This design was run with a modified .lib file in place of the original IHP SG13G2 PDK's. Gate delays, capacitances and power were changed (see the excerpt below), so these are not the results of the original IHP SG13G2. The PDK's .lef, .gds and wire RC files are unchanged.

==> src/rtl/bnn_psum_collector_pkg.sv <==
// Shared constants and the counter-width helper for the BNN partial-sum collector.
package bnn_pkg;

   localparam int PSUM_WIDTH_DEF = 4;
   localparam int ACC_WIDTH_DEF  = 8;
   localparam int PACK_WIDTH_DEF = 8;

   // Smallest r (at least 1) with 2**r >= value.
   function automatic int clog2(input int value);
      int result;
      result = 1;
      for (int i = 1; i < 31; i++) begin
         if ((32'sd1 <<< i) < value) begin
            result = i + 1;
         end else begin
            result = result;
         end
      end
      return result;
   endfunction

endpackage

==> src/rtl/bnn_psum_collector_bit_packer.sv <==
// Packs binarized pixels into words and holds them in a single-entry valid/ready output slot.
module bnn_bit_packer
   import bnn_pkg::*;
#(
   parameter int PACK_WIDTH = PACK_WIDTH_DEF
) (
   input  logic                                clk,
   input  logic                                rst,
   input  logic                                bit_valid,
   input  logic                                bit_val,
   input  logic                                flush,
   input  logic                                out_ready,
   output logic [PACK_WIDTH-1:0]               out_data,
   output logic [clog2(PACK_WIDTH+1)-1:0]      out_count,
   output logic                                out_valid,
   output logic                                overflow_err,
   output logic                                pending
);

   localparam int CNT_W = clog2(PACK_WIDTH + 1);

   logic [PACK_WIDTH-1:0] pack_q, pack_d;
   logic [CNT_W-1:0]      bit_cnt_q, bit_cnt_d;
   logic [PACK_WIDTH-1:0] out_data_q, out_data_d;
   logic [CNT_W-1:0]      out_count_q, out_count_d;
   logic                  out_valid_q, out_valid_d;
   logic                  overflow_q, overflow_d;
   logic [PACK_WIDTH-1:0] word_s;
   logic [CNT_W-1:0]      cnt_s;
   logic                  emit_s;
   logic                  slot_free_s;

   // Next-state: append the new bit, then emit a full or flushed word into the slot.
   always_comb begin
      pack_d      = pack_q;
      bit_cnt_d   = bit_cnt_q;
      out_data_d  = out_data_q;
      out_count_d = out_count_q;
      out_valid_d = out_valid_q;
      overflow_d  = overflow_q;

      if (bit_valid) begin
         word_s = pack_q | (PACK_WIDTH'(bit_val) << bit_cnt_q);
         cnt_s  = bit_cnt_q + CNT_W'(1);
      end else begin
         word_s = pack_q;
         cnt_s  = bit_cnt_q;
      end

      emit_s      = (cnt_s == CNT_W'(PACK_WIDTH)) || (flush && (cnt_s != CNT_W'(0)));
      slot_free_s = !out_valid_q || out_ready;

      if (out_valid_q && out_ready) begin
         out_valid_d = 1'b0;
      end else begin
         out_valid_d = out_valid_q;
      end

      if (emit_s) begin
         pack_d    = {PACK_WIDTH{1'b0}};
         bit_cnt_d = CNT_W'(0);
         // A word that finds the slot occupied is lost; only the sticky flag records it.
         if (slot_free_s) begin
            out_data_d  = word_s;
            out_count_d = cnt_s;
            out_valid_d = 1'b1;
         end else begin
            overflow_d = 1'b1;
         end
      end else begin
         pack_d    = word_s;
         bit_cnt_d = cnt_s;
      end
   end

   // State registers with synchronous active-low reset.
   always_ff @(posedge clk) begin
      if (!rst) begin
         pack_q      <= {PACK_WIDTH{1'b0}};
         bit_cnt_q   <= CNT_W'(0);
         out_data_q  <= {PACK_WIDTH{1'b0}};
         out_count_q <= CNT_W'(0);
         out_valid_q <= 1'b0;
         overflow_q  <= 1'b0;
      end else begin
         pack_q      <= pack_d;
         bit_cnt_q   <= bit_cnt_d;
         out_data_q  <= out_data_d;
         out_count_q <= out_count_d;
         out_valid_q <= out_valid_d;
         overflow_q  <= overflow_d;
      end
   end

   assign out_data     = out_data_q;
   assign out_count    = out_count_q;
   assign out_valid    = out_valid_q;
   assign overflow_err = overflow_q;
   assign pending      = (bit_cnt_q != CNT_W'(0));

endmodule

==> src/rtl/bnn_psum_collector.sv <==
// Accumulates KROWS partial sums per pixel, binarizes against a threshold and packs the bits.
// Optional macro BNN_PSUM_SAT_EN makes the accumulator saturate instead of wrapping.
module bnn_psum_collector
   import bnn_pkg::*;
#(
   parameter int PSUM_WIDTH = PSUM_WIDTH_DEF,
   parameter int ACC_WIDTH  = ACC_WIDTH_DEF,
   parameter int KROWS      = 3,
   parameter int PACK_WIDTH = PACK_WIDTH_DEF
) (
   input  logic                            clk,
   input  logic                            rst,
   input  logic                            en,
   input  logic [PSUM_WIDTH-1:0]           psum_in,
   input  logic                            psum_valid,
   input  logic [ACC_WIDTH-1:0]            thresh_in,
   input  logic                            thresh_load,
   input  logic                            flush,
   output logic [PACK_WIDTH-1:0]           out_data,
   output logic [clog2(PACK_WIDTH+1)-1:0]  out_count,
   output logic                            out_valid,
   input  logic                            out_ready,
   output logic                            busy,
   output logic                            overflow_err
);

   localparam int ROW_W = clog2(KROWS + 1);

   logic [ACC_WIDTH-1:0] acc_q, acc_d;
   logic [ROW_W-1:0]     row_cnt_q, row_cnt_d;
   logic [ACC_WIDTH-1:0] thresh_q, thresh_d;
   logic [ACC_WIDTH-1:0] sum_s;
   logic                 accept_s;
   logic                 last_row_s;
   logic                 bit_valid_s;
   logic                 bit_val_s;
   logic                 flush_go_s;
   logic                 pending_s;
`ifdef BNN_PSUM_SAT_EN
   logic [ACC_WIDTH:0]   sum_wide_s;
`endif

   // Accumulator add, then the saturating or wrapping reduction to ACC_WIDTH.
   always_comb begin
`ifdef BNN_PSUM_SAT_EN
      sum_wide_s = {1'b0, acc_q} + (ACC_WIDTH + 1)'(psum_in);
      if (sum_wide_s[ACC_WIDTH]) begin
         sum_s = {ACC_WIDTH{1'b1}};
      end else begin
         sum_s = sum_wide_s[ACC_WIDTH-1:0];
      end
`else
      sum_s = acc_q + ACC_WIDTH'(psum_in);
`endif
   end

   assign accept_s    = en && psum_valid;
   assign last_row_s  = (row_cnt_q == ROW_W'(KROWS - 1));
   assign bit_valid_s = accept_s && last_row_s;
   assign bit_val_s   = (sum_s >= thresh_q);
   assign flush_go_s  = en && flush;

   // Row accumulation; a flush discards any half-built pixel after the same-cycle psum is used.
   always_comb begin
      acc_d     = acc_q;
      row_cnt_d = row_cnt_q;
      if (flush_go_s) begin
         acc_d     = {ACC_WIDTH{1'b0}};
         row_cnt_d = ROW_W'(0);
      end else if (accept_s) begin
         if (last_row_s) begin
            acc_d     = {ACC_WIDTH{1'b0}};
            row_cnt_d = ROW_W'(0);
         end else begin
            acc_d     = sum_s;
            row_cnt_d = row_cnt_q + ROW_W'(1);
         end
      end else begin
         acc_d     = acc_q;
         row_cnt_d = row_cnt_q;
      end
   end

   // Threshold register write, independent of en.
   always_comb begin
      if (thresh_load) begin
         thresh_d = thresh_in;
      end else begin
         thresh_d = thresh_q;
      end
   end

   // State registers with synchronous active-low reset.
   always_ff @(posedge clk) begin
      if (!rst) begin
         acc_q     <= {ACC_WIDTH{1'b0}};
         row_cnt_q <= ROW_W'(0);
         thresh_q  <= {ACC_WIDTH{1'b0}};
      end else begin
         acc_q     <= acc_d;
         row_cnt_q <= row_cnt_d;
         thresh_q  <= thresh_d;
      end
   end

   bnn_bit_packer #(
      .PACK_WIDTH (PACK_WIDTH)
   ) u_packer (
      .clk          (clk),
      .rst          (rst),
      .bit_valid    (bit_valid_s),
      .bit_val      (bit_val_s),
      .flush        (flush_go_s),
      .out_ready    (out_ready),
      .out_data     (out_data),
      .out_count    (out_count),
      .out_valid    (out_valid),
      .overflow_err (overflow_err),
      .pending      (pending_s)
   );

   assign busy = (row_cnt_q != ROW_W'(0)) || pending_s || out_valid;

endmodule

==> config.mk <==
export PLATFORM = ihp-sg13g2
export DESIGN_NAME = bnn_psum_collector
export DESIGN_NICKNAME = d
export VERILOG_FILES = /design/src/rtl/bnn_psum_collector_pkg.sv /design/src/rtl/bnn_psum_collector_bit_packer.sv /design/src/rtl/bnn_psum_collector.sv
export SDC_FILE = /design/constraint.sdc
export NUM_CORES = 1
export LEC_CHECK = 0
export BUFFER_PORTS_ARGS = -buffer_cell sg13g2_buf_2
export CORE_MARGIN = 17
export CORE_UTILIZATION = 55
export CTS_CLUSTER_DIAMETER = 80
export DETAILED_ROUTE_END_ITERATION = 8
export GPL_ROUTABILITY_DRIVEN = 0
export HOLD_SLACK_MARGIN = 0.06
export LIB_FILES = /design/modified/sg13g2_stdcell_typ_1p20V_25C.lib
export PLACE_DENSITY = 0.82
export SYNTH_ARGS = -nofsm -noshare
export SYNTH_HDL_FRONTEND = slang
export SYNTH_SLANG_ARGS = --single-unit
==> constraint.sdc <==
create_clock -name clk -period 3.69 [get_ports clk]
set_input_delay 0.5535 -clock clk [delete_from_list [all_inputs] [get_ports clk]]
set_output_delay 0.5535 -clock clk [all_outputs]
set_load 0.02 [all_outputs]
==> ihp-sg13g2_excerpts/config.mk <==
# From ihp-sg13g2/config.mk (excerpt)
# A value set with ?= is a default, which the design's own settings replace.
export DONT_USE_CELLS += \
sg13g2_lgcp_1 \
sg13g2_sighold \
sg13g2_slgcp_1 \
sg13g2_dfrbp_2
export MIN_ROUTING_LAYER    ?= Metal2
export MAX_ROUTING_LAYER    ?= Metal5
==> ihp-sg13g2_excerpts/tech.lef <==
# From ihp-sg13g2/lef/sg13g2_tech.lef (excerpt)
LAYER Metal1
  TYPE ROUTING ;
  DIRECTION HORIZONTAL ;
  PITCH 0.42 ;
  WIDTH 0.16 ;
END Metal1
LAYER Metal2
  TYPE ROUTING ;
  DIRECTION VERTICAL ;
  PITCH 0.48 ;
  WIDTH 0.20 ;
END Metal2
LAYER Metal3
  TYPE ROUTING ;
  DIRECTION HORIZONTAL ;
  PITCH 0.42 ;
  WIDTH 0.20 ;
END Metal3
LAYER Metal4
  TYPE ROUTING ;
  DIRECTION VERTICAL ;
  PITCH 0.48 ;
  WIDTH 0.20 ;
END Metal4
LAYER Metal5
  TYPE ROUTING ;
  DIRECTION HORIZONTAL ;
  PITCH 0.42 ;
  WIDTH 0.20 ;
END Metal5
# From ihp-sg13g2/lef/sg13g2_stdcell.lef (excerpt)
SITE CoreSite
  CLASS CORE ;
  SIZE 0.48 BY 3.78 ;
END CoreSite
==> ihp-sg13g2_excerpts/setRC.tcl <==
# From ihp-sg13g2/setRC.tcl (excerpt)
# Resistance in kohm and capacitance in pF, per um of wire. Final timing uses extracted values instead.
set_layer_rc -layer Metal2 -resistance 2.53519E-03 -capacitance 1.69121E-04
set_layer_rc -layer Metal3 -resistance 1.54329E-03 -capacitance 1.82832E-04
set_layer_rc -layer Metal4 -resistance 6.31424E-04 -capacitance 1.66454E-04
set_layer_rc -layer Metal5 -resistance 6.84051E-04 -capacitance 8.57431E-05
set_wire_rc -signal -resistance 2.07259E-03 -capacitance 1.73072E-04
set_wire_rc -clock -resistance 2.48603E-03 -capacitance 1.44812E-04
==> ihp-sg13g2_excerpts/modified/cells.lib <==
/* modified .lib (not the original values) */
/* Excerpt of the modified library that the flow read. It holds, for a selection of cell families,
   the type with the most instances after synthesis of the first run. It also covers part of the
   worst setup path after synthesis of the first run. Some of that path's arcs have their delay
   table, with only the index points near the path's slews and loads. Of an arc's conditions, only
   those that set its delay on the path are kept. Further tables are examples, with their first few
   index points only. Everything else is left out. */
/* /design/modified/sg13g2_stdcell_typ_1p20V_25C.lib (modified) */
library (sg13g2_stdcell_typ_1p20V_25C) {
  delay_model : table_lookup;
  capacitive_load_unit (1,pf);
  leakage_power_unit : "1pW";
  time_unit : "1ns";
  voltage_unit : "1V";
  nom_voltage : 1.2;
  power_lut_template (POWER_7x7ds1) {
    variable_1 : input_transition_time;
    variable_2 : total_output_net_capacitance;
  }
  lu_table_template (TIMING_DELAY_7x7ds1) {
    variable_1 : input_net_transition;
    variable_2 : total_output_net_capacitance;
  }
  power_lut_template (passive_POWER_7x1ds1) {
    variable_1 : input_transition_time;
  }
  cell (sg13g2_a21oi_1) {
    area : 9.072;
    cell_leakage_power : 135.083;
    pin (Y) {
      direction : "output";
      function : "!((A1*A2)+B1)";
      internal_power () {
        related_pin : "B1";
        rise_power (POWER_7x7ds1) {
          index_1 ("0.0186, 0.0966");
          index_2 ("0.001, 0.0234");
          values ( \
            "0.00213864, 0.00256534", \
            "0.00208195, 0.00232801" \
          );
        }
      }
    }
    pin (A1) {
      direction : "input";
      capacitance : 0.00277281;
      rise_capacitance : 0.00274705;
      fall_capacitance : 0.00279857;
    }
    pin (A2) {
      direction : "input";
      capacitance : 0.00280553;
      rise_capacitance : 0.00284815;
      fall_capacitance : 0.00276291;
    }
    pin (B1) {
      direction : "input";
      capacitance : 0.00264803;
      rise_capacitance : 0.0027129;
      fall_capacitance : 0.00258317;
    }
  }
  cell (sg13g2_a22oi_1) {
    area : 10.8486;
    pin (Y) {
      direction : "output";
      function : "!((A1*A2)+(B1*B2))";
      timing () {
        related_pin : "B1";
        timing_sense : negative_unate;
        timing_type : combinational;
        when : "(A1 * !A2)";
        cell_fall (TIMING_DELAY_7x7ds1) {
          index_1 ("0.0966, 0.174");
          index_2 ("0.001, 0.0234");
          values ( \
            "0.0754857, 0.196939", \
            "0.0936695, 0.233573" \
          );
        }
      }
    }
    pin (A1) {
      direction : "input";
      capacitance : 0.00285532;
      rise_capacitance : 0.00283412;
      fall_capacitance : 0.00287652;
    }
    pin (A2) {
      direction : "input";
      capacitance : 0.00284803;
      rise_capacitance : 0.0028953;
      fall_capacitance : 0.00280078;
    }
    pin (B1) {
      direction : "input";
      capacitance : 0.00279484;
      rise_capacitance : 0.00292105;
      fall_capacitance : 0.00266864;
    }
    pin (B2) {
      direction : "input";
      capacitance : 0.00277416;
      rise_capacitance : 0.00283249;
      fall_capacitance : 0.00271584;
    }
  }
  cell (sg13g2_and2_1) {
    area : 9.072;
    cell_leakage_power : 233.937;
    pin (X) {
      direction : "output";
      function : "(A*B)";
      timing () {
        related_pin : "A";
        timing_sense : positive_unate;
        timing_type : combinational;
        cell_rise (TIMING_DELAY_7x7ds1) {
          index_1 ("0.0186, 0.0966");
          index_2 ("0.001, 0.0234");
          values ( \
            "0.0497231, 0.101311", \
            "0.0738654, 0.126184" \
          );
        }
      }
    }
    pin (A) {
      direction : "input";
      capacitance : 0.00165266;
      rise_capacitance : 0.00165384;
      fall_capacitance : 0.00165148;
    }
    pin (B) {
      direction : "input";
      capacitance : 0.00164848;
      rise_capacitance : 0.00168317;
      fall_capacitance : 0.00161378;
    }
  }
  cell (sg13g2_buf_1) {
    area : 7.2576;
    cell_leakage_power : 158.856;
    pin (X) {
      direction : "output";
      function : "A";
    }
    pin (A) {
      direction : "input";
      capacitance : 0.0014712;
      rise_capacitance : 0.00149027;
      fall_capacitance : 0.00145213;
    }
  }
  cell (sg13g2_buf_4) {
    area : 14.5152;
    pin (X) {
      direction : "output";
      function : "A";
      timing () {
        related_pin : "A";
        timing_sense : positive_unate;
        timing_type : combinational;
        cell_fall (TIMING_DELAY_7x7ds1) {
          index_1 ("0.0186, 0.0966, 0.174");
          index_2 ("0.001, 0.0936");
          values ( \
            "0.0655668, 0.132978", \
            "0.104837, 0.173308", \
            "0.130751, 0.201412" \
          );
        }
      }
    }
    pin (A) {
      direction : "input";
      capacitance : 0.0024064;
      rise_capacitance : 0.00250848;
      fall_capacitance : 0.00230432;
    }
  }
  cell (sg13g2_dfrbpq_1) {
    area : 48.9888;
    cell_leakage_power : 1179.29;
    pin (Q) {
      direction : "output";
      function : "IQ";
      timing () {
        related_pin : "CLK";
        timing_sense : non_unate;
        timing_type : rising_edge;
        cell_rise (TIMING_DELAY_7x7ds1) {
          index_1 ("0.0186, 0.0966");
          index_2 ("0.001, 0.0234, 0.039");
          values ( \
            "0.161001, 0.228203, 0.272818", \
            "0.199699, 0.267493, 0.312228" \
          );
        }
      }
    }
    pin (CLK) {
      direction : "input";
      capacitance : 0.00252041;
      rise_capacitance : 0.00270211;
      fall_capacitance : 0.00230842;
      internal_power () {
        rise_power (passive_POWER_7x1ds1) {
          index_1 ("0.0186, 0.0966, 0.174");
          values ( \
            "0.00706995, 0.00682272, 0.00683962" \
          );
        }
      }
    }
    pin (D) {
      direction : "input";
      capacitance : 0.00129185;
      rise_capacitance : 0.00128267;
      fall_capacitance : 0.00130105;
    }
    pin (RESET_B) {
      direction : "input";
      capacitance : 0.00462886;
      rise_capacitance : 0.0046379;
      fall_capacitance : 0.00462133;
    }
    ff (IQ,IQN) {
      clear : "RESET_B'";
      clocked_on : "CLK";
      next_state : "D";
    }
  }
  cell (sg13g2_inv_1) {
    area : 5.4432;
    cell_leakage_power : 96.3949;
    pin (Y) {
      direction : "output";
      function : "!(A)";
      timing () {
        related_pin : "A";
        timing_sense : negative_unate;
        timing_type : combinational;
        cell_rise (TIMING_DELAY_7x7ds1) {
          index_1 ("0.0186, 0.0966");
          index_2 ("0.001, 0.0234, 0.039");
          values ( \
            "0.0263228, 0.108668, 0.164015", \
            "0.0509868, 0.163045, 0.220598" \
          );
        }
      }
    }
    pin (A) {
      direction : "input";
      capacitance : 0.00186384;
      rise_capacitance : 0.00189748;
      fall_capacitance : 0.00183021;
    }
  }
  cell (sg13g2_mux2_1) {
    area : 18.144;
    cell_leakage_power : 569.043;
    pin (X) {
      direction : "output";
      function : "(!S*A0)+(S*A1)";
      timing () {
        related_pin : "A0";
        timing_sense : positive_unate;
        timing_type : combinational;
        cell_rise (TIMING_DELAY_7x7ds1) {
          index_1 ("0.0186, 0.0966, 0.174");
          index_2 ("0.001, 0.0234, 0.039");
          values ( \
            "0.06221, 0.117818, 0.152772", \
            "0.0901744, 0.146045, 0.181074", \
            "0.109204, 0.165778, 0.20092" \
          );
        }
      }
    }
    pin (A0) {
      direction : "input";
      capacitance : 0.00191858;
      rise_capacitance : 0.00194788;
      fall_capacitance : 0.00188928;
    }
    pin (A1) {
      direction : "input";
      capacitance : 0.00199038;
      rise_capacitance : 0.00201956;
      fall_capacitance : 0.0019612;
    }
    pin (S) {
      direction : "input";
      capacitance : 0.00348471;
      rise_capacitance : 0.00351665;
      fall_capacitance : 0.00345278;
    }
  }
  cell (sg13g2_nand2_1) {
    area : 7.2576;
    cell_leakage_power : 104.807;
    pin (Y) {
      direction : "output";
      function : "!(A*B)";
      timing () {
        related_pin : "A";
        timing_sense : negative_unate;
        timing_type : combinational;
        cell_rise (TIMING_DELAY_7x7ds1) {
          index_1 ("0.0186, 0.0966");
          index_2 ("0.001, 0.0234");
          values ( \
            "0.0199918, 0.0764371", \
            "0.0384609, 0.113971" \
          );
        }
      }
    }
    pin (A) {
      direction : "input";
      capacitance : 0.00265506;
      rise_capacitance : 0.00269343;
      fall_capacitance : 0.00261668;
    }
    pin (B) {
      direction : "input";
      capacitance : 0.00273987;
      rise_capacitance : 0.00284835;
      fall_capacitance : 0.00263138;
    }
  }
  cell (sg13g2_nor2_1) {
    area : 7.2576;
    cell_leakage_power : 112.776;
    pin (Y) {
      direction : "output";
      function : "!(A+B)";
    }
    pin (A) {
      direction : "input";
      capacitance : 0.00258458;
      rise_capacitance : 0.00256035;
      fall_capacitance : 0.0026088;
    }
    pin (B) {
      direction : "input";
      capacitance : 0.0024812;
      rise_capacitance : 0.00254385;
      fall_capacitance : 0.00241854;
    }
  }
  cell (sg13g2_nor2b_1) {
    area : 9.072;
    pin (Y) {
      direction : "output";
      function : "!(A+!B_N)";
      timing () {
        related_pin : "B_N";
        timing_sense : positive_unate;
        timing_type : combinational;
        cell_fall (TIMING_DELAY_7x7ds1) {
          index_1 ("0.0186, 0.0966");
          index_2 ("0.001, 0.0234, 0.039");
          values ( \
            "0.051268, 0.0982395, 0.128686", \
            "0.0803217, 0.128321, 0.158835" \
          );
        }
      }
    }
    pin (A) {
      direction : "input";
      capacitance : 0.00248496;
      rise_capacitance : 0.00254777;
      fall_capacitance : 0.00242214;
    }
    pin (B_N) {
      direction : "input";
      capacitance : 0.00192604;
      rise_capacitance : 0.00195171;
      fall_capacitance : 0.00190038;
    }
  }
  cell (sg13g2_o21ai_1) {
    area : 9.072;
    cell_leakage_power : 296.338;
    pin (Y) {
      direction : "output";
      function : "!((A1+A2)*B1)";
      timing () {
        related_pin : "A2";
        timing_sense : negative_unate;
        timing_type : combinational;
        cell_rise (TIMING_DELAY_7x7ds1) {
          index_1 ("0.0186, 0.0966");
          index_2 ("0.001, 0.0234, 0.039");
          values ( \
            "0.0672564, 0.248819, 0.372296", \
            "0.101082, 0.289791, 0.413673" \
          );
        }
      }
      internal_power () {
        related_pin : "B1";
        rise_power (POWER_7x7ds1) {
          index_1 ("0.0186, 0.0966");
          index_2 ("0.001, 0.0234");
          values ( \
            "0.00132913, 0.00173218", \
            "0.00120876, 0.00154695" \
          );
        }
      }
    }
    pin (A1) {
      direction : "input";
      capacitance : 0.00262981;
      rise_capacitance : 0.00270206;
      fall_capacitance : 0.00255756;
    }
    pin (A2) {
      direction : "input";
      capacitance : 0.00260567;
      rise_capacitance : 0.00275148;
      fall_capacitance : 0.00245985;
    }
    pin (B1) {
      direction : "input";
      capacitance : 0.00250351;
      rise_capacitance : 0.0025737;
      fall_capacitance : 0.00243332;
    }
  }
  cell (sg13g2_or3_1) {
    area : 12.7008;
    cell_leakage_power : 218.242;
    pin (X) {
      direction : "output";
      function : "(A+B+C)";
      timing () {
        related_pin : "C";
        timing_sense : positive_unate;
        timing_type : combinational;
        cell_fall (TIMING_DELAY_7x7ds1) {
          index_1 ("0.0186, 0.0966, 0.174, 0.3294");
          index_2 ("0.001, 0.0234");
          values ( \
            "0.132915, 0.221085", \
            "0.16674, 0.255678", \
            "0.193951, 0.284431", \
            "0.235275, 0.328346" \
          );
        }
      }
    }
    pin (A) {
      direction : "input";
      capacitance : 0.00207538;
      rise_capacitance : 0.00208385;
      fall_capacitance : 0.00206693;
    }
    pin (B) {
      direction : "input";
      capacitance : 0.0020221;
      rise_capacitance : 0.0020515;
      fall_capacitance : 0.0019927;
    }
    pin (C) {
      direction : "input";
      capacitance : 0.00192246;
      rise_capacitance : 0.00199951;
      fall_capacitance : 0.00184542;
    }
  }
  cell (sg13g2_tiehi) {
    area : 7.2576;
    cell_leakage_power : 87.0991;
    pin (L_HI) {
      direction : "output";
      function : "1";
    }
  }
  cell (sg13g2_xnor2_1) {
    area : 14.5152;
    cell_leakage_power : 512.237;
    pin (Y) {
      direction : "output";
      function : "!(A^B)";
      timing () {
        related_pin : "B";
        timing_sense : positive_unate;
        timing_type : combinational;
        when : "A";
        cell_fall (TIMING_DELAY_7x7ds1) {
          index_1 ("0.0186, 0.0966");
          index_2 ("0.001, 0.0234, 0.039");
          values ( \
            "0.0705011, 0.159926, 0.222276", \
            "0.101879, 0.193669, 0.256234" \
          );
        }
      }
    }
    pin (A) {
      direction : "input";
      capacitance : 0.00410391;
      rise_capacitance : 0.00412814;
      fall_capacitance : 0.00407968;
    }
    pin (B) {
      direction : "input";
      capacitance : 0.00371447;
      rise_capacitance : 0.00373002;
      fall_capacitance : 0.00369892;
    }
  }
}
Results with the modified .lib:
# ---- Use of the excerpt's cells after synthesis of the first run
# cell n area_um2
set synth_cell_usage {}
lappend synth_cell_usage {dfrbpq_1 44 2155.5}
lappend synth_cell_usage {o21ai_1 34 308.4}
lappend synth_cell_usage {nor2_1 30 217.7}
lappend synth_cell_usage {a21oi_1 29 263.1}
lappend synth_cell_usage {and2_1 25 226.8}
lappend synth_cell_usage {nand2_1 18 130.6}
lappend synth_cell_usage {inv_1 16 87.1}
lappend synth_cell_usage {xnor2_1 9 130.6}
lappend synth_cell_usage {a22oi_1 9 97.6}
lappend synth_cell_usage {buf_1 7 50.8}
lappend synth_cell_usage {mux2_1 6 108.9}
lappend synth_cell_usage {nor2b_1 6 54.4}
lappend synth_cell_usage {buf_4 4 58.1}
lappend synth_cell_usage {or3_1 3 38.1}
lappend synth_cell_usage {tiehi 1 7.3}
lappend synth_cell_usage {{types not in the excerpt (18)} 62 742.1}
lappend synth_cell_usage {{all cells} 303 4677.2}

# ---- Slew, load and delay along the worst setup path after synthesis of the first run
# No wires, ideal clock.
dict set report synth_launch {
  path_kind {input to register}
  port_arrival_ns 0.5535
}
# cell arc edge_in_out in_slew_ns fanout output_load_pF arc_delay_ns t_out_ns
set synth_arcs {}
lappend synth_arcs {a22oi_1 A2->Y rise->fall 0.0000 2 0.0052 0.0679 0.6214}
lappend synth_arcs {o21ai_1 A1->Y fall->rise 0.0747 2 0.0056 0.1383 0.7597}
lappend synth_arcs {a22oi_1 B1->Y rise->fall 0.1095 4 0.0113 0.1360 0.8957}
lappend synth_arcs {or3_1 C->X fall->fall 0.1118 3 0.0085 0.2019 1.0976}
lappend synth_arcs {xnor2_1 B->Y fall->fall 0.0608 2 0.0045 0.1018 1.1994}
lappend synth_arcs {nor2b_1 B_N->Y fall->fall 0.0477 1 0.0025 0.0654 1.2647}
lappend synth_arcs {a21o_1 A2->X fall->fall 0.0202 1 0.0023 0.1217 1.3865}
lappend synth_arcs {buf_4 A->X fall->fall 0.0305 8 0.0197 0.0852 1.4717}
lappend synth_arcs {o21ai_1 A2->Y fall->rise 0.0319 2 0.0056 0.1105 1.5822}
lappend synth_arcs {a21oi_1 A2->Y rise->fall 0.1073 1 0.0013 0.0888 1.6710}
dict set report synth_capture {
  t_arrival_ns 1.6710
  required_time_ns 3.5594
  slack_ns 1.8884
}

Results with the modified .lib:
==> results of run 1 <==
-- routing by layer --
| layer | global-route usage, % | share of wire [%] | up-vias |
|---|---|---|---|
| Metal1 | - | - | 1176 |
| Metal2 | 16.7 | 52 | 937 |
| Metal3 | 11.2 | 46 | 33 |
| Metal4 | 0 | 2.0 | 0 |
| Metal5 | 0 | 0 | - |
-- critical path, delay by kind of cell --
kind                   cells  cell delay [ns]
AO/OA/AOI/OAI              6             1.33
AND/OR/NAND/NOR            2             0.30
XOR/XNOR                   1             0.11
buffers and inverters      1             0.08
-- state kept, by name (all words and copies together), names as in the netlist --
| signal | count |
|---|---|
| thresh_q | 8 |
| u_packer.bit_cnt_q | 4 |
| u_packer.out_valid | 1 |
| u_packer.overflow_err | 1 |
| u_packer.out_data | 8 |
| acc_q | 8 |
| u_packer.out_count | 4 |
| u_packer.pack_q | 8 |
| row_cnt_q | 2 |
-- power by group --
part	switching [mW]	total (mW)	internal [mW]
Clock	0.0988	0.204	0.105
Combinational	0.0327	0.0513	0.0185
Sequential	0.00414	0.422	0.418
Total	0.136	0.678	0.542
-- per-stage QoR --
step	setup slack [ns]	total power, mW	hold WS [ns]	area [um2]	util [%]
5_1_grt	1.26	0.708	0.307	5320	66.7
3_5_place_dp	1.23	0.478	0.270	5130	64.3
2_1_floorplan	1.89	0.462	0.254	4990	-
3_3_place_gp	1.30	0.475	0.271	5130	64.3
6_report	1.41	0.678	0.279	5320	66.7
4_1_cts	1.45	0.681	0.282	5320	66.7
-- layout by cell type, fill, tap and decap left out --
master | Yosys | final
nor2b_2 | 2 | 2
buf_1 | 7 | 14
and2_1 | 25 | 25
xnor2_1 | 9 | 9
nand4_1 | 2 | 2
tiehi | 1 | 44
dfrbpq_1 | 44 | 44
a22oi_1 | 9 | 9
nor2b_1 | 6 | 6
nand2_2 | 1 | 1
nor4_1 | 1 | 1
buf_2 | 4 | 33
buf_4 | 4 | 13
nand2b_1 | 7 | 7
nand2_1 | 18 | 18
xor2_1 | 5 | 5
a21oi_1 | 29 | 29
mux2_1 | 6 | 6
inv_1 | 16 | 16
or2_1 | 2 | 2
nor2_2 | 1 | 1
nor3_1 | 11 | 11
nand3b_1 | 3 | 3
a21oi_2 | 1 | 1
a221oi_1 | 3 | 3
and2_2 | 1 | 1
a21o_1 | 5 | 5
o21ai_1 | 34 | 34
nor2_1 | 30 | 30
and4_1 | 2 | 2
nand3_1 | 6 | 6
or3_1 | 3 | 3
-- worst min-delay path by stage --
stage                     cells after the start                     startpoint  slack (ns)                       endpoint
after global routing                          2  u_packer.pack_q[7]$_SDFF_PP0_        0.31  u_packer.pack_q[7]$_SDFF_PP0_
after global placement                        2  u_packer.pack_q[7]$_SDFF_PP0_        0.27  u_packer.pack_q[7]$_SDFF_PP0_
final                                         2  u_packer.pack_q[7]$_SDFF_PP0_        0.28  u_packer.pack_q[7]$_SDFF_PP0_
after CTS                                     2  u_packer.pack_q[7]$_SDFF_PP0_        0.28  u_packer.pack_q[7]$_SDFF_PP0_
after floorplan                               2  u_packer.pack_q[7]$_SDFF_PP0_        0.25  u_packer.pack_q[7]$_SDFF_PP0_
after detailed placement                      2  u_packer.pack_q[7]$_SDFF_PP0_        0.27  u_packer.pack_q[7]$_SDFF_PP0_
-- cell families (layout without fill, tap and decap cells) --
family          Yosys count  after routing  synth area share (%)
compound gates           81             81                  16.9
xor+xnor                 14             14                  4.34
buf+inv                  36             76                  7.49
flops                    44             44                  46.1
mux                       6              6                  2.33
other cells               1             44                 0.155
simple gates            121            121                  22.7
-- layout make-up --
type,count,area (um2)
Timing Repair Buffer,47,401
Tie cell,44,319
Clock buffer,13,189
Fill cell,425,2650
Sequential cell,44,2160
Multi-Input combinational cell,222,2160
Inverter,16,87.1
==> qor.yml, run 1 <==
hold_buffers: 0
netlist_instances: 303
start_util_pct: 58.7
tns_ns: 0
yosys_warnings: 1
ioPinCount: 34
slowest_delay_ns: 0.49
routed_wirelength_mm: 7.63
cts.clk_slew.worst_paths_ns: 0.04
metal2Wirelength_mm: 3.98
clk_latency_ns: 0.23
hold_viol: 0
worst-endpoint-required_ns: 3.78
drc_errors: 0
relSlewSlack_pct: 76.6
grt_pass1_vias: 2189
cts.sinks: 44
regToRegEndpoint: "u_packer.pack_q[4]$_SDFF_PP0_"
synthTopCellsByCount: "dfrbpq_1, o21ai_1, nor2_1"
dr.pass1.iters: 4
fmax_mhz: 438
grt_pass1_wl_mm: 12.4
start_kind: "input pin"
routed-wl-metal4_um: 154
cts_tree: "done"
numPortBuffers: 33
drv_fanout: 0
syn_area_um2: 4680
synth_top_area_share_pct: 46.1
nNetsFinal: 403
clockRootBuffer: "buf_4"
drt-initial-drc-count: 104
p_leak_nw: 298
core_um2: 7970
ys_seq_elements: 44
wl_per_cell_um: 19.8
rsz0062_at_grt: "false"
die-height_um: 126
cts_resized: 0
rows: 23
route.metal3.wl_mm: 3.49
yosysSeqAreaShare_pct: 46.1
dp_hpwl_mm: 6.03
drive_above_1_share_pct: 13.5
critPathArrivalTime_ns: 2.37
placed_cells_incl_taps: 373
die-area_um2: 15900
ant_nets: 0
maxCapViolCount: 0
p_per_area_nw_per_um2: 127
cts_buffers: 9
period_share_pct: 61.8
path_cells: "buf_2, a22oi_1, o21ai_1, a22oi_1, or3_1, xnor2_1, nand2_1, a221oi_1, o21ai_1, a21oi_1"
status: "complete, no violations"
track_usage_pct: 6.83
gr-total-overflow: 0
synth_cell_type_count: 33
antenna_found_initial: 0
crit_path_end: "u_packer.pack_q[4]$_SDFF_PP0_"
reg2reg_depth: 9
hold_path_class: "reg -> reg"
clock_path_buffers: 2
critical_path.startpoint: "psum_in[1]"
finalSetupViolCount: 0
crit_path_max_fanout: 8
worst_pin_slew_ns: 0.586
r2r_slack_ns: 1.54
min_period_ns: 2.28
yosysMostFrequentCell: "dfrbpq_1"
synth_top_cell_by_area: "dfrbpq_1"
via_per_inst: 5.56
cts_max_level: 3
fin_skew_ns: 0.00916
rr_startpoint: "acc_q[1]$_SDFFE_PP0P_"
avgSynthCellArea_um2: 15.4
synth_area_leaders: "dfrbpq_1, o21ai_1, a21oi_1"
antennaDiodeCount: 0
ys.flop_type: "dfrbpq_1"
worst_path_max_delay_cell: "a221oi_1"
cp-end-kind: "flop"
crit_type: "in -> reg"
cts_setup_buffers: 0
area_growth_pct: 13.7
tap-cell-count: 0
vias: 2146
grt_start_max_net_pins: 9
vdd_drop_max_mv: 3.14
die_x_um: 126
slew_violations: 0
finalNonFillerCells: 386
Power figures use the tool's default switching activity.
==> run 2, diff against run 1 <==
==> constraint.sdc (replaced) <==
create_clock -name clk -period 2.1 [get_ports clk]
set_input_delay 0.315 -clock clk [delete_from_list [all_inputs] [get_ports clk]]
set_output_delay 0.315 -clock clk [all_outputs]
set_load 0.02 [all_outputs]
Results with the modified .lib:
==> qor.yml, run 2 (same netlist as run 1, synthesis figures left out) <==
status: "complete, no violations"  # unchanged
antennaDiodeCount: 0  # unchanged
routed_wirelength_mm: 7.52  # was 7.63 mm
start_util_pct: 58.7  # unchanged
finalNonFillerCells: 388  # was 386
die-area_um2: 15900  # unchanged
grt_pass1_wl_mm: 12.3  # was 12.4 mm
routed-wl-metal4_um: 98  # was 154 um
rr_startpoint: "acc_q[1]$_SDFFE_PP0P_"  # unchanged
maxCapViolCount: 0  # unchanged
ant_nets: 0  # unchanged
dp_hpwl_mm: 5.79  # was 6.03 mm
drt-initial-drc-count: 109  # was 104
fin_skew_ns: 0.00549  # was 0.00916 ns
hold_viol: 0  # unchanged
rsz0062_at_grt: "false"  # unchanged
reg2reg_depth: 10  # was 9
worst-endpoint-required_ns: 2.18  # was 3.78 ns
route.metal3.wl_mm: 3.45  # was 3.49 mm
cp-end-kind: "flop"  # unchanged
period_share_pct: 89.3
core_um2: 7970  # unchanged
min_to: "u_packer.overflow_err$_SDFFE_PN0P_"  # was u_packer.pack_q[7]$_SDFF_PP0_
relSlewSlack_pct: 92.5  # was 76.6%
cts_max_level: 3  # unchanged
start_kind: "flop"  # was input pin
numPortBuffers: 33  # unchanged
wl_per_cell_um: 19.4  # was 19.8 um
hold_buffers: 0  # unchanged
p_leak_nw: 297  # was 298 nW
area_growth_pct: 14.0  # was 13.7%
rows: 23  # unchanged
vdd_drop_max_mv: 2.11  # was 3.14 mV
clk_latency_ns: 0.22  # was 0.23 ns
die_x_um: 126  # unchanged
dr.pass1.iters: 4  # unchanged
critical_path.startpoint: "acc_q[1]$_SDFFE_PP0P_"  # was psum_in[1]
holdPathStages: 2  # unchanged
mostFrequentLayoutCells: "dfrbpq_1, tiehi, o21ai_1"  # unchanged
cts_resized: 0  # unchanged
drv_fanout: 0  # unchanged
track_usage_pct: 6.87  # was 6.83%
critPathArrivalTime_ns: 1.96  # was 2.37 ns
fmax_mhz: 533
min-delay-start: "rst"  # was u_packer.pack_q[7]$_SDFF_PP0_
cp_num_cells: 10  # unchanged
metal2Wirelength_mm: 3.97  # was 3.98 mm
slew_violations: 0  # unchanged
tns_ns: 0  # unchanged
ff_latch_area_um2: 2160  # unchanged
regToRegEndpoint: "u_packer.pack_q[5]$_SDFF_PP0_"  # was u_packer.pack_q[4]$_SDFF_PP0_
path_cells: "a22oi_1, o21ai_1, a22oi_1, or3_1, xnor2_1, nand2_1, a221oi_1, buf_1, o21ai_1, a21oi_1"  # was buf_2, a22oi_1, o21ai_1, a22oi_1, or3_1, xnor2_1, nand2_1, a221oi_1, o21ai_1, a21oi_1
worst_pin_slew_ns: 0.187  # was 0.586 ns
slowest_delay_ns: 0.24  # was 0.49 ns
multi_input_area_um2: 2160  # unchanged
clock_path_buffers: 2  # unchanged
via_per_inst: 5.40  # was 5.56
worst_path_max_delay_cell: "dfrbpq_1"  # was a221oi_1
tap-cell-count: 0  # unchanged
fillers: 432  # was 425
cts_tree: "done"  # unchanged
crit_type: "reg -> reg"  # was in -> reg
die-height_um: 126  # unchanged
finalSetupViolCount: 0  # unchanged
drive_above_1_share_pct: 13.4  # was 13.5%
crit_path_max_fanout: 8  # unchanged
grt_pass1_vias: 2195  # was 2,189
hold_path_class: "in -> reg"  # was reg -> reg
cts.clk_slew.worst_paths_ns: 0.04  # about the same
nNetsFinal: 405  # was 403
path_buf_inv: 1  # unchanged
gr-total-overflow: 0  # unchanged
clockRootBuffer: "buf_4"  # unchanged
antenna_found_initial: 0  # unchanged
cts_setup_buffers: 0  # unchanged
drc_errors: 0  # unchanged
r2r_slack_ns: 0.22  # was 1.54 ns
ioPinCount: 34  # unchanged
grt_start_max_net_pins: 9  # unchanged
cts.sinks: 44  # unchanged
placed_cells_incl_taps: 375  # was 373
min_period_ns: 1.88
vias: 2095  # was 2,146
p_per_area_nw_per_um2: 223  # was 127 nW/um2
cts_buffers: 9  # unchanged
cpLargestDelayFamily: "compound AO/OA/AOI/OAI gates"  # unchanged
## run 2: worst max-delay path by stage
stage                                               end  slack, ns
after CTS                 u_packer.pack_q[5]$_SDFF_PP0_       0.25
after global placement    u_packer.pack_q[1]$_SDFF_PP0_       0.18
after floorplan           u_packer.pack_q[0]$_SDFF_PP0_       0.54
final                     u_packer.pack_q[5]$_SDFF_PP0_       0.22
after global routing      u_packer.pack_q[5]$_SDFF_PP0_       0.03
after detailed placement  u_packer.pack_q[5]$_SDFF_PP0_       0.14
## run 2: cell type report
cell class,instances,area share [%]
flip-flops and latches,44,40.4
repair buffers,49,7.79
multi-input cells,222,40.6
inverters,16,1.63
clock buffers,13,3.54
tie cells,44,5.99
## run 2: where the power goes
part           total (mW)  internal (mW)  switching, mW
Sequential          0.742          0.734        0.00717
Combinational      0.0907         0.0333         0.0574
Clock               0.357          0.185          0.172
## run 2: per-layer routing
| layer | vias up | GRT usage (%) | part of all wire [%] |
|---|---|---|---|
| Metal1 | 1178 | - | - |
| Metal2 | 889 | 16.4 | 53 |
| Metal3 | 28 | 11.6 | 46 |
| Metal4 | 0 | 0 | 1.3 |
| Metal5 | - | 0 | 0 |
## run 2: per-stage QoR
stage / setup WS [ns] / area (um2) / total power [mW] / util, % / hold slack (ns)
after floorplan: 0.537 / 4990 / 0.812 / - / 0.254
after global placement: 0.177 / 5140 / 0.836 / 64.5 / 0.266
after detailed placement: 0.139 / 5140 / 0.839 / 64.5 / 0.269
after CTS: 0.250 / 5330 / 1.20 / 66.9 / 0.239
after global routing: 0.0271 / 5330 / 1.25 / 66.9 / 0.223
final: 0.224 / 5330 / 1.19 / 66.9 / 0.249
## run 2: worst reg2reg max path: cells and delay by family (launching register included)
kind / cells / stage delay, ns
AOI/OAI and AO/OA: 6 / 0.90
and+or+nand+nor: 2 / 0.30
DFF: 1 / 0.24
buffers and inverters: 1 / 0.20
xor gates and xnor gates: 1 / 0.11
